$ cat config.mk
export PLATFORM = ihp-sg13g2
export DESIGN_NAME = sim_ctrl
export DESIGN_NICKNAME = d
export VERILOG_FILES = /design/src/rtl/sim_ctrl_pkg.sv /design/src/rtl/sim_ctrl_down_counter.sv /design/src/rtl/sim_ctrl.sv
export SDC_FILE = /design/constraint.sdc
export NUM_CORES = 1
export LEC_CHECK = 0
export BUFFER_PORTS_ARGS = -buffer_cell sg13g2_buf_2
export CORE_MARGIN = 24
export CORE_UTILIZATION = 50
export CTS_BUF_LIST = sg13g2_buf_8 sg13g2_buf_16
export CTS_CLUSTER_SIZE = 8
export DETAILED_ROUTE_END_ITERATION = 12
export GPL_TIMING_DRIVEN = 0
export HOLD_SLACK_MARGIN = 0.03
export PLACE_DENSITY_LB_ADDON = 0.2
export SLEW_MARGIN = 10
export SYNTH_ARGS = -nofsm -noshare
export SYNTH_HDL_FRONTEND = slang
export SYNTH_SLANG_ARGS = --single-unit
$ cat constraint.sdc
create_clock -name clk -period 1.6 [get_ports clk]
set_input_delay 0.24 -clock clk [delete_from_list [all_inputs] [get_ports clk]]
set_output_delay 0.24 -clock clk [all_outputs]
set_load 0.01 [all_outputs]
$ cat src/rtl/sim_ctrl_pkg.sv
// Shared definitions for the simulation run-control sequencer.
// Replaces the old def_params.v state macros and counter-width default.
package sim_ctrl_pkg;

  localparam int unsigned SC_CNT_WIDTH = 32;

  typedef enum logic [2:0] {
    SC_HOLD  = 3'd0,
    SC_RUN   = 3'd1,
    SC_DRAIN = 3'd2,
    SC_DUMP  = 3'd3,
    SC_DONE  = 3'd4
  } sc_state_t;

endpackage

$ cat src/rtl/sim_ctrl_down_counter.sv
// Loadable down-counter with zero flag; one instance is shared by the
// HOLD, DRAIN and DUMP phases of sim_ctrl.
module sc_down_counter #(
  parameter int unsigned WIDTH = 32
) (
  input  logic             clk,
  input  logic             load,
  input  logic [WIDTH-1:0] load_value,
  input  logic             dec,
  output logic [WIDTH-1:0] count,
  output logic             zero
);

  always_ff @(posedge clk) begin
    if (load) begin
      count <= load_value;
    end else if (dec && (count != '0)) begin
      count <= count - WIDTH'(1);
    end
  end

  assign zero = (count == '0);

endmodule

$ cat src/rtl/sim_ctrl.sv
// Run-control sequencer: holds the core(s) in reset, runs until halt or
// watchdog timeout, drains outstanding stores, pulses finish, then reports done.
module sim_ctrl
  import sim_ctrl_pkg::*;
#(
  parameter int unsigned NUM_HARTS      = 1,
  parameter int unsigned HALT_MODE      = 0,
  parameter int unsigned RESET_CYCLES   = 2,
  parameter int unsigned TIMEOUT_CYCLES = 100000,
  parameter int unsigned DRAIN_CYCLES   = 4,
  parameter int unsigned DUMP_CYCLES    = 1,
  parameter int unsigned CNT_WIDTH      = SC_CNT_WIDTH
) (
  input  logic                 clk,
  input  logic                 reset,
  input  logic [NUM_HARTS-1:0] halt,
  output logic                 core_reset,
  output logic                 finish,
  output logic                 done,
  output logic                 timeout,
  output logic [NUM_HARTS-1:0] halted_mask,
  output logic [CNT_WIDTH-1:0] cycle_count
);

  localparam logic [CNT_WIDTH-1:0] RESET_LD = CNT_WIDTH'(RESET_CYCLES - 1);
  localparam logic [CNT_WIDTH-1:0] DRAIN_LD =
    CNT_WIDTH'((DRAIN_CYCLES == 0) ? 0 : DRAIN_CYCLES - 1);
  localparam logic [CNT_WIDTH-1:0] DUMP_LD  = CNT_WIDTH'(DUMP_CYCLES - 1);
  localparam logic [CNT_WIDTH-1:0] TO_LAST  =
    CNT_WIDTH'((TIMEOUT_CYCLES == 0) ? 0 : TIMEOUT_CYCLES - 1);

`ifdef SIMULATE
  if (((longint'(RESET_CYCLES)   >> CNT_WIDTH) != 0) ||
      ((longint'(TIMEOUT_CYCLES) >> CNT_WIDTH) != 0) ||
      ((longint'(DRAIN_CYCLES)   >> CNT_WIDTH) != 0) ||
      ((longint'(DUMP_CYCLES)    >> CNT_WIDTH) != 0) ||
      (RESET_CYCLES == 0) || (DUMP_CYCLES == 0)) begin : g_param_check
    $error("sim_ctrl: cycle parameters out of range for CNT_WIDTH=%0d", CNT_WIDTH);
  end
`endif

  sc_state_t              state;
  logic [NUM_HARTS-1:0]   seen;
  logic                   end_halt;
  logic                   end_to;
  logic                   end_run;
  logic                   cnt_load;
  logic                   cnt_dec;
  logic [CNT_WIDTH-1:0]   cnt_value;
  logic [CNT_WIDTH-1:0]   cnt_count;
  logic                   cnt_zero;

  // Current-cycle halt counts toward the end condition.
  always_comb begin
    seen     = halted_mask | halt;
    end_halt = (HALT_MODE == 0) ? (&seen) : (|halt);
    end_to   = (TIMEOUT_CYCLES != 0) && (cycle_count == TO_LAST);
    end_run  = end_halt || end_to;
  end

  // Reset preloads the HOLD length so HOLD needs no separate entry cycle.
  always_comb begin
    cnt_load  = 1'b0;
    cnt_dec   = 1'b0;
    cnt_value = '0;
    if (reset) begin
      cnt_load  = 1'b1;
      cnt_value = RESET_LD;
    end else begin
      case (state)
        SC_HOLD, SC_DUMP: cnt_dec = !cnt_zero;
        SC_RUN: begin
          if (end_run) begin
            cnt_load  = 1'b1;
            cnt_value = (DRAIN_CYCLES == 0) ? DUMP_LD : DRAIN_LD;
          end
        end
        SC_DRAIN: begin
          if (cnt_zero) begin
            cnt_load  = 1'b1;
            cnt_value = DUMP_LD;
          end else begin
            cnt_dec = 1'b1;
          end
        end
        default: ;
      endcase
    end
  end

  sc_down_counter #(.WIDTH(CNT_WIDTH)) u_phase_cnt (
    .clk        (clk),
    .load       (cnt_load),
    .load_value (cnt_value),
    .dec        (cnt_dec),
    .count      (cnt_count),
    .zero       (cnt_zero)
  );

  always_ff @(posedge clk) begin
    if (reset) begin
      state       <= SC_HOLD;
      core_reset  <= 1'b1;
      finish      <= 1'b0;
      done        <= 1'b0;
      timeout     <= 1'b0;
      halted_mask <= '0;
      cycle_count <= '0;
    end else begin
      case (state)
        SC_HOLD: begin
          if (cnt_zero) begin
            state      <= SC_RUN;
            core_reset <= 1'b0;
          end
        end
        SC_RUN: begin
          if (cycle_count != '1) cycle_count <= cycle_count + CNT_WIDTH'(1);
          halted_mask <= seen;
          if (end_run) begin
            timeout <= !end_halt;
            if (DRAIN_CYCLES == 0) begin
              state      <= SC_DUMP;
              finish     <= 1'b1;
              core_reset <= 1'b1;
            end else begin
              state <= SC_DRAIN;
            end
          end
        end
        SC_DRAIN: begin
          if (cnt_zero) begin
            state      <= SC_DUMP;
            finish     <= 1'b1;
            core_reset <= 1'b1;
          end
        end
        SC_DUMP: begin
          if (cnt_zero) begin
            state  <= SC_DONE;
            finish <= 1'b0;
            done   <= 1'b1;
          end
        end
        default: ;
      endcase
    end
  end

`ifdef SIMULATE
  sc_state_t state_q;
  always_ff @(posedge clk) begin
    state_q <= state;
    if (state == SC_DUMP && state_q != SC_DUMP)
      $display("sim_ctrl: run ended by %s at cycle_count=%0d",
               timeout ? "watchdog" : "halt", cycle_count);
  end
`endif

endmodule

==> results of run 1 <==
-- per-stage QoR --
step | total power [mW] | worst slack (ns) | TNS, ns | util [%]
after CTS | 7.08 | 0.0125 | 0 | 66.2
after global routing | 7.34 | -0.0606 | -0.758 | 67.9
final | 7.22 | 0.0773 | 0 | 67.9
after floorplan | 4.42 | 0.166 | 0 | -
after detailed placement | 4.80 | -0.407 | -6.19 | 58.6
after global placement | 4.74 | -0.0339 | -0.0339 | 58.1
-- critical path: stages, from the launching register on --
cell      delay [ns]
dfrbpq_1        0.20
nor3_1          0.22
nand3_1         0.19
buf_1           0.15
nor4_1          0.24
nand3_1         0.20
o21ai_1         0.13
a21oi_1         0.08
-- sequential cells by signal, summed over array words and instances (netlist names) --
register / flops
core_reset: 1
done: 1
finish: 1
halted_mask: 1
cycle_count: 32
u_phase_cnt.count: 32
state: 3
timeout: 1
-- power by group --
| group | internal [mW] | total [mW] | switching, mW |
|---|---|---|---|
| clock | 1.51 | 2.13 | 0.618 |
| combinational | 0.820 | 2.08 | 1.26 |
| sequential | 2.86 | 3.02 | 0.158 |
-- repair_timing --
action | CTS | global route
gates cloned | 0 | 0
setup endpoints to repair | 40 | 45
pin swaps | 13 | 13
gates resized for setup | 10 | 27
setup buffers | 22 | 14
-- layer usage --
metal	up-vias	share of wire, %
Metal4	0	1.9
Metal3	58	45
Metal5	-	0
Metal1	1730	-
Metal2	1452	53
-- cells in the final DEF (no fill, tap or decap), types with 4 or more instances in the layout --
cell type,n
buf_2,47
nor2_1,60
nand2_1,20
a21oi_1,24
nor4_2,9
buf_1,40
xor2_1,21
buf_8,4
dfrbpq_1,61
or4_1,8
nor3_1,21
nor4_1,8
or2_1,14
and3_1,6
nand3_1,17
nand2b_1,4
dfrbpq_2,11
o21ai_1,17
and2_1,6
xnor2_1,19
tiehi,72
buf_16,17
inv_1,20
nand4_1,17
and4_1,8
-- logic make-up after synthesis --
logic type	after synthesis	synth area share (%)
compound gates	44	6.09
simple gates	213	29.7
mux	2	0.534
other cells	1	0.107
flops	72	51.9
xor+xnor	40	8.55
buf+inv	27	3.10
-- worst paths after layout --
| kind | startpoint | endpoint | slack [ns] | cells after the start |
|---|---|---|---|---|
| max | u_phase_cnt.count[17] | u_phase_cnt.count[29] | 0.08 | 7 |
| min | halt | halted_mask | 0.14 | 3 |
| max reg2reg | u_phase_cnt.count[17] | u_phase_cnt.count[29] | 0.08 | 7 |
| min reg2reg | done | done | 0.29 | 2 |
-- layout make-up --
cell class                      count  share of cell area (%)
Sequential cell                    72                    39.6
Clock inverter                      8                   0.487
Timing Repair Buffer               79                    8.15
Multi-Input combinational cell    299                    35.1
Tie cell                           72                    5.84
Clock buffer                       17                    8.38
Inverter                           12                   0.730
Buffer                             15                    1.64
==> results.py, run 1 <==
metrics = {
    "routing": {
        "dr.pass1.iters": 4,
        "drt_iter0_drc": 213,
        "viasPerCell": 5.64,
        "wl_metal4_um": 245,
        "ant_nets": 0,
        "wl_um": 12900,
        "wl_per_cell_um": 22.4,
        "via_count": 3240,
        "wl_metal2_um": 6870,
        "drc": 0,
        "wl_metal3_um": 5750,
    },
    "global_routing": {
        "grt.total_usage_pct": 6.66,
        "grt_pass1_vias": 3327,
        "grt_max_degree": 17,
        "grt_overflow": 0,
        "gr-usage-metal3_pct": 10.8,
        "antenna_found_initial": 0,
        "grt_pass1_wl_um": 20500,
        "grtUsagemetal4_pct": 0.0169,
        "top_usage_layer": "Metal2",
        "metal2_usage_pct": 16.5,
    },
    "critical_path": {
        "cp_data_arrival_time_ns": 1.70,
        "start_kind": "flip-flop",
        "worstSetupPathType": "reg -> reg",
        "critPathMaxFanout": 4,
        "crit_required_ns": 1.77,
        "crit_path_end_kind": "flip-flop",
    },
    "logic_synthesis": {
        "yosysTopAreaCellShare_pct": 51.9,
        "synth_area_leaders": "dfrbpq_1, nor2_1, xor2_1, xnor2_1, a21oi_1",
        "synthFlopType": "dfrbpq_1",
        "yosysUniqueCellTypes": 32,
        "netlist_top_cells_count": "dfrbpq_1, nor2_1, a21oi_1, nor3_1",
        "synth_seq_cells": 72,
        "syn_area_per_cell_um2": 17.0,
        "synth_warnings": 1,
        "synth_area_um2": 6790,
        "syn_inst": 399,
        "yosysMostFrequentCell": "dfrbpq_1",
        "synth_top_area_cell": "dfrbpq_1",
        "ys_seq_area_share_pct": 51.9,
    },
    "floorplanning": {
        "initial_utilization_pct": 51.6,
        "dieArea_um2": 27100,
        "die_x_um": 165,
        "dieHeight_um": 165,
        "rows": 30,
        "coreArea_um2": 13200,
        "io_pins": 40,
        "tap_cells": 0,
    },
    "power_and_ir_drop": {
        "power_density_nw_per_um2": 807,
        "peakVddDrop_mv": 13.3,
        "leakage_nw": 322,
    },
    "cts": {
        "clock-sinks": 72,
        "cts_tree": "built",
        "cts_buffers": 17,
        "clk_path_buf_depth": 2,
        "insertion_delay_ns": 0.30,
        "root_buffer": "buf_8",
        "clk_pin_slew_worst_paths_ns": 0.03,
        "cts_hold_buf": 0,
        "htree_levels": 4,
    },
    "timing": {
        "period_minus_slack_ns": 1.52,
        "setup_viol": 0,
        "hold_violations": 0,
        "drv_slew": 0,
        "maxSlewHeadroom_pct": 89.9,
        "tightest_slew_ns": 0.254,
        "drv_fanout": 1,
        "skew_ns": 0.00959,
        "holdWs_ns": 0.142,
        "period_share_pct": 95.2,
        "fmax_ghz": 0.657,
    },
    "finish": {
        "syn2layout_area_growth_pct": 31.7,
        "fin_cells": 574,
        "finalInstanceArea_um2": 8950,
        "seq_area_um2": 3550,
        "multi_input_area_um2": 3140,
        "drive_gt1_share_pct": 17.4,
        "nets": 571,
        "fill_cells": 616,
        "n_antenna_cell": 0,
    },
    "placed_design": {
        "place_hpwl_um": 8990,
        "placed_cell_area_um2": 7720,
        "io_buffer_count": 38,
        "place_inst": 517,
        "gp_congestion": 0.510,
    },
    "flow_run": {
        "maxCapViolations": 0,
    },
    "status": {
        "violations": "fanout limit",
        "outcome": "complete, but fails checks",
    },
    "worst_hold_path": {
        "hold_class": "in -> reg",
    },
}
No activity file was read; power rests on OpenSTA's default activity.
==> run 2, diff against run 1 <==
CORE_UTILIZATION = 45   (was 50)
RECOVER_POWER = 100   (was unset)
==> run 2 against run 1 <==
  * The run still ends with fanout limit unresolved
  * Clock skew up 0.00087 ns
  * Non-clock buffer count increased by 8
  * Sequential cell count unchanged
  * First-iteration DRC count is 35% lower
  * Cell count grew 1.4%
  * Largest power group unchanged
  * Critical endpoint is now cycle_count[26]
  * Setup slack gained 0.0070 ns
  * Combinational power decreased by 3%
  * Core utilization down 5.9 points
  * Sequential share of layout area up 0.29 points
  * Via count shrank 0.40%
  * Design area fell by 0.63%
  * Die area grew 7.8%
==> results.py, run 2 (synthesis gave the netlist of run 1 again) <==
metrics = {
    "finish": {
        "final_cell_mix": "buf_1, tiehi, nor2_1, dfrbpq_1, a21oi_1",
        "nets": 579,
        "drive_gt1_share_pct": 10.8,
        "finalInstanceArea_um2": 8890,
        "n_antenna_cell": 0,
        "fin_util_pct": 62.0,
        "reg.largest.list": "cycle_count: 32 flops, u_phase_cnt.count: 32 flops, state: 3 flops",
        "syn2layout_area_growth_pct": 30.9,
        "mostFrequentLayoutCell": "buf_1",
    },
    "floorplanning": {
        "die_x_um": 171,
        "tap_cells": 0,
        "io_pins": 40,
        "dieArea_um2": 29200,
        "rows": 31,
        "dieHeight_um": 171,
        "initial_utilization_pct": 47.3,
        "coreArea_um2": 14300,
    },
    "power_and_ir_drop": {
        "p_clk_share_pct": 29.7,
        "leakage_nw": 385,
        "power_density_nw_per_um2": 807,
        "peakVddDrop_mv": 21.5,
        "switching_power_mw": 1.97,
        "netSwitchingFraction_pct": 27.4,
        "seqPwrFrac_pct": 42.2,
        "pwr-share-comb_pct": 28.1,
        "p_int_mw": 5.21,
    },
    "timing": {
        "maxSlewHeadroom_pct": 88.6,
        "setup_ws_ns": 0.0843,
        "hold_violations": 0,
        "tightest_slew_ns": 0.285,
        "fmax_ghz": 0.660,
        "period_minus_slack_ns": 1.52,
        "fin_tns_setup_ns": 0,
        "skew_ns": 0.0105,
        "period_share_pct": 94.7,
        "holdWs_ns": 0.141,
        "setup_viol": 0,
        "drv_slew": 0,
        "drv_fanout": 1,
    },
    "global_routing": {
        "grt_pass1_vias": 3227,
        "grt_max_degree": 17,
        "grt_pass1_wl_um": 19800,
        "grt_overflow": 0,
        "grt.total_usage_pct": 5.95,
        "antenna_found_initial": 0,
    },
    "routing": {
        "wl_um": 12700,
        "drt_iter0_drc": 139,
        "ant_nets": 0,
        "wl_per_cell_um": 21.9,
        "viasPerCell": 5.54,
        "via_count": 3227,
        "drc": 0,
        "dr.pass1.iters": 4,
    },
    "cts": {
        "root_buffer": "buf_8",
        "cts_tree": "built",
        "htree_levels": 4,
        "cts_hold_buf": 0,
        "cts_buffers": 17,
        "clock-sinks": 72,
        "clk_path_buf_depth": 2,
        "insertion_delay_ns": 0.30,
        "clk_pin_slew_worst_paths_ns": 0.03,
    },
    "critical_path": {
        "critPathMaxFanout": 8,
        "cp_common_cell": "buf_2",
        "crit_path_top_delay_cell": "dfrbpq_1",
        "worstSetupPathType": "reg -> reg",
        "cpLargestDelayFamily": "simple AND/OR/NAND/NOR gates",
        "crit_chain": "and4_1 > nand4_1 > buf_2 > nor3_2 > buf_2 > buf_2 > nand4_1 > xor2_1 > nor2_1",
        "cpPeakStageDelay_ns": 0.23,
        "crit_path_end_kind": "flip-flop",
        "start_kind": "flip-flop",
        "crit_required_ns": 1.77,
        "cp_data_arrival_time_ns": 1.69,
        "cp_num_buf_inv": 3,
    },
    "flow_run": {
        "maxCapViolations": 0,
    },
    "placed_design": {
        "placed_cell_area_um2": 7720,
        "place_hpwl_um": 8990,
        "gp_congestion": 0.524,
        "io_buffer_count": 38,
        "pre_cts_ws_ns": -0.400,
    },
    "status": {
        "violations": "fanout limit",
        "outcome": "complete, but fails checks",
    },
    "worst_hold_path": {
        "hold_class": "in -> reg",
    },
}
## run 2: metal layers
metal,global-route usage (%),up-vias,wire (um)
Metal2,14.3,1428,6820
Metal4,0,0,226
Metal1,-,1746,-
Metal3,9.89,53,5670
Metal5,0,-,0
## run 2: cell type report
type	count	area, um^2
Sequential cell	72	3550
Clock buffer	17	749
Timing Repair Buffer	87	671
Fill cell	771	5450
Inverter	12	65.3
Multi-Input combinational cell	299	3140
Buffer	15	145
Clock inverter	8	43.5
Tie cell	72	523
## run 2: power by group through the flow
stage	clock [mW]	sequential [mW]	combinational, mW
2_1_floorplan	0	2.99	1.44
3_3_place_gp	0	3.01	1.73
3_5_place_dp	0	3.03	1.77
4_1_cts	2.17	3.01	1.91
5_1_grt	2.24	3.02	2.10
6_report	2.13	3.03	2.01
## run 2: path summary, 6_finish.rpt
check,from,end,slack (ns),depth (start not counted)
setup / recovery,cycle_count[11],cycle_count[26],0.08,9
hold / removal,halt,halted_mask,0.14,3
setup reg to reg,cycle_count[11],cycle_count[26],0.08,9
hold reg to reg,finish,finish,0.29,2
## run 2: worst register-to-register path: cells and delay by family (launching register included)
family,cells,stage delay (ns)
XOR/XNOR,1,0.12
buffers and inverters,3,0.37
AND/OR/NAND/NOR,5,0.67
flip-flops,1,0.23
## run 2: what timing repair did
item / 4_1_cts / 5_1_grt
pin swaps: 13 / 18
setup endpoints to repair: 36 / 43
cloned: 0 / 0
resized for setup: 14 / 20
setup buffers: 20 / 25
## run 2: metrics by stage
step / cells / power [mW]
after floorplan: 470 / 4.42
after global placement: 508 / 4.75
after detailed placement: 517 / 4.80
after CTS: 561 / 7.09
after global routing: 582 / 7.36
final: 582 / 7.18
==> run 3, diff against run 2 <==
SETUP_SLACK_MARGIN = 0.3   (was unset)
==> run 3 against run 2 <==
  * The flow still finishes with violations (fanout limit)
  * Critical path type unchanged
  * Routed wire length is 22% higher
  * Highest routed layer is now Metal5
  * Setup slack worse by 0.0081 ns
  * Sequential power is essentially flat
  * Non-clock buffer count increased by 70
  * Register-to-register slack about the same
  * Maximum frequency down 0.53%
  * Design area grew 16%
  * Core utilization is 10 points higher
  * Worst hold slack got worse by 0.0072 ns
  * First-iteration DRC count rose by 63%
  * Via count grew 14%
  * Power grew 5.5%
==> results.py, run 3 (synthesis gave the netlist of run 1 again) <==
metrics = {
    "status": {
        "outcome": "complete, but fails checks",
        "violations": "fanout limit",
    },
    "power_and_ir_drop": {
        "power_density_nw_per_um2": 733,
        "leakage_nw": 339,
        "peakVddDrop_mv": 11.9,
    },
    "global_routing": {
        "grt_pass1_wl_um": 22500,
        "antenna_found_initial": 0,
        "grt_max_degree": 17,
        "grt_overflow": 0,
        "grt_pass1_vias": 3493,
        "grt.total_usage_pct": 6.81,
    },
    "timing": {
        "skew_ns": 0.00758,
        "maxSlewHeadroom_pct": 88.9,
        "setup_viol": 0,
        "rsz0062_at_grt": "yes",
        "drv_fanout": 1,
        "period_share_pct": 95.2,
        "drv_slew": 0,
        "hold_violations": 0,
        "fmax_ghz": 0.656,
        "setup_ws_ns": 0.0762,
        "tightest_slew_ns": 0.278,
        "period_minus_slack_ns": 1.52,
    },
    "routing": {
        "wl_per_cell_um": 23.6,
        "wl_metal3_um": 5970,
        "dr.pass1.iters": 4,
        "drc": 0,
        "viasPerCell": 5.59,
        "wl_um": 15600,
        "highest_layer": "Metal5",
        "drt_iter0_drc": 227,
        "wl_metal2_um": 8590,
        "via_count": 3686,
        "ant_nets": 0,
        "wl_metal4_um": 1000,
    },
    "floorplanning": {
        "dieArea_um2": 29200,
        "rows": 31,
        "tap_cells": 0,
        "initial_utilization_pct": 47.3,
        "die_x_um": 171,
        "coreArea_um2": 14300,
        "io_pins": 40,
        "dieHeight_um": 171,
    },
    "critical_path": {
        "worst_r2r_endpoint": "cycle_count[30]",
        "r2r_slack_ns": 0.08,
        "crit_required_ns": 1.78,
        "cpPeakStageDelay_ns": 0.23,
        "cp_num_buf_inv": 2,
        "worstReg2RegStart": "cycle_count[19]",
        "cp_common_cell": "buf_1",
        "crit_path_end_kind": "flip-flop",
        "cp_data_arrival_time_ns": 1.70,
        "start_kind": "flip-flop",
        "worstSetupPathType": "reg -> reg",
        "crit_chain": "buf_1 > and4_2 > nand4_1 > buf_1 > nor4_2 > and3_1 > mux2_1 > nor2b_1",
        "ff2ff_path_depth": 8,
        "cpLargestDelayFamily": "simple AND/OR/NAND/NOR gates",
        "crit_path_top_delay_cell": "nand4_1",
        "critPathMaxFanout": 4,
    },
    "placed_design": {
        "gp_congestion": 0.543,
        "io_buffer_count": 38,
        "pre_cts_ws_ns": -0.565,
        "place_inst": 517,
        "placed_cell_area_um2": 7790,
        "place_hpwl_um": 9050,
    },
    "worst_hold_path": {
        "hold_class": "in -> reg",
        "min_delay_path_depth": 3,
        "hp-start": "halt",
        "hold_path_end": "halted_mask",
    },
    "finish": {
        "fill_cells": 615,
        "mostFrequentLayoutCell": "buf_1",
        "syn2layout_area_growth_pct": 52.0,
        "multi_input_area_um2": 3430,
        "n_antenna_cell": 0,
        "reg.largest.list": "cycle_count: 32 flops, u_phase_cnt.count: 32 flops, state: 3 flops",
        "drive_gt1_share_pct": 29.9,
        "final_cell_mix": "buf_1, tiehi, buf_2, dfrbpq_1, nor2_1",
        "nets": 649,
        "fin_util_pct": 72.0,
        "seq_area_um2": 3580,
        "fin_cells": 659,
        "finalInstanceArea_um2": 10300,
    },
    "cts": {
        "insertion_delay_ns": 0.29,
        "cts_tree": "built",
        "clk_pin_slew_worst_paths_ns": 0.03,
        "htree_levels": 4,
        "cts_buffers": 17,
        "clock-sinks": 72,
        "clk_path_buf_depth": 2,
        "cts_hold_buf": 0,
        "root_buffer": "buf_8",
    },
    "flow_run": {
        "maxCapViolations": 0,
    },
}
-- run 3: cell types whose count changed in the layout (fill, tap and decap cells not counted), moves of 9 or more --
cell,change
a21oi_1,-14
dfrbpq_2,+18
nor2_2,+21
buf_2,+38
dfrbpq_1,-18
buf_8,+12
nor3_2,+9
nor3_1,-9
a21oi_2,+14
nor2_1,-21
-- run 3: worst max-delay path by stage --
| stage | startpoint | endpoint | slack [ns] | cells after the start |
|---|---|---|---|---|
| after CTS | u_phase_cnt.count[13] | u_phase_cnt.count[10] | 0.15 | 10 |
| after floorplan | cycle_count[17] | cycle_count[30] | 0.24 | 6 |
| after global placement | cycle_count[31] | cycle_count[5] | -0.04 | 7 |
| after detailed placement | cycle_count[21] | u_phase_cnt.count[10] | -0.57 | 10 |
| final | cycle_count[19] | cycle_count[30] | 0.08 | 8 |
| after global routing | cycle_count[22] | state[0] | -0.01 | 13 |
-- run 3: stage by stage --
| stage | hold WS, ns | power [mW] | TNS (ns) |
|---|---|---|---|
| detailed placement | 0.274 | 4.86 | -7.45 |
| global placement | 0.274 | 4.80 | -0.0725 |
| global route | 0.115 | 7.87 | -0.0107 |
| floorplan | 0.261 | 4.47 | 0 |
| finish | 0.134 | 7.57 | 0 |
| CTS | 0.118 | 7.41 | 0 |
-- run 3: timing repair --
action,4_1_cts,5_1_grt
pin swaps,44,55
gates cloned,0,0
setup buffers,72,38
endpoints found under the setup margin,71,71
resized for setup,72,78
-- run 3: power breakdown --
part / internal, mW / total [mW] / switching (mW)
Sequential: 2.84 / 3.00 / 0.156
Clock: 1.52 / 2.17 / 0.649
Combinational: 1.05 / 2.40 / 1.35
Total: 5.41 / 7.57 / 2.16
-- run 3: per-layer routing --
| metal | vias to the layer above | track usage [%] |
|---|---|---|
| Metal1 | 1895 | - |
| Metal2 | 1634 | 18.0 |
| Metal3 | 155 | 9.72 |
| Metal4 | 2 | 0.497 |
| Metal5 | - | 0 |
-- run 3: cell type report --
type	instances	share of cell area, %
buffer	15	1.92
clock buffer	17	7.26
clock inverter	15	0.791
inverter	12	0.633
multi-input combinational	299	33.2
sequential	72	34.7
tie	72	5.06
timing repair buffer	157	16.4
-- run 3: worst register-to-register path: cells and delay by family, from the launching register on --
family | cells | stage delay (ns)
mux | 1 | 0.16
buf+inv | 2 | 0.21
simple gates | 5 | 0.85
flops | 1 | 0.20
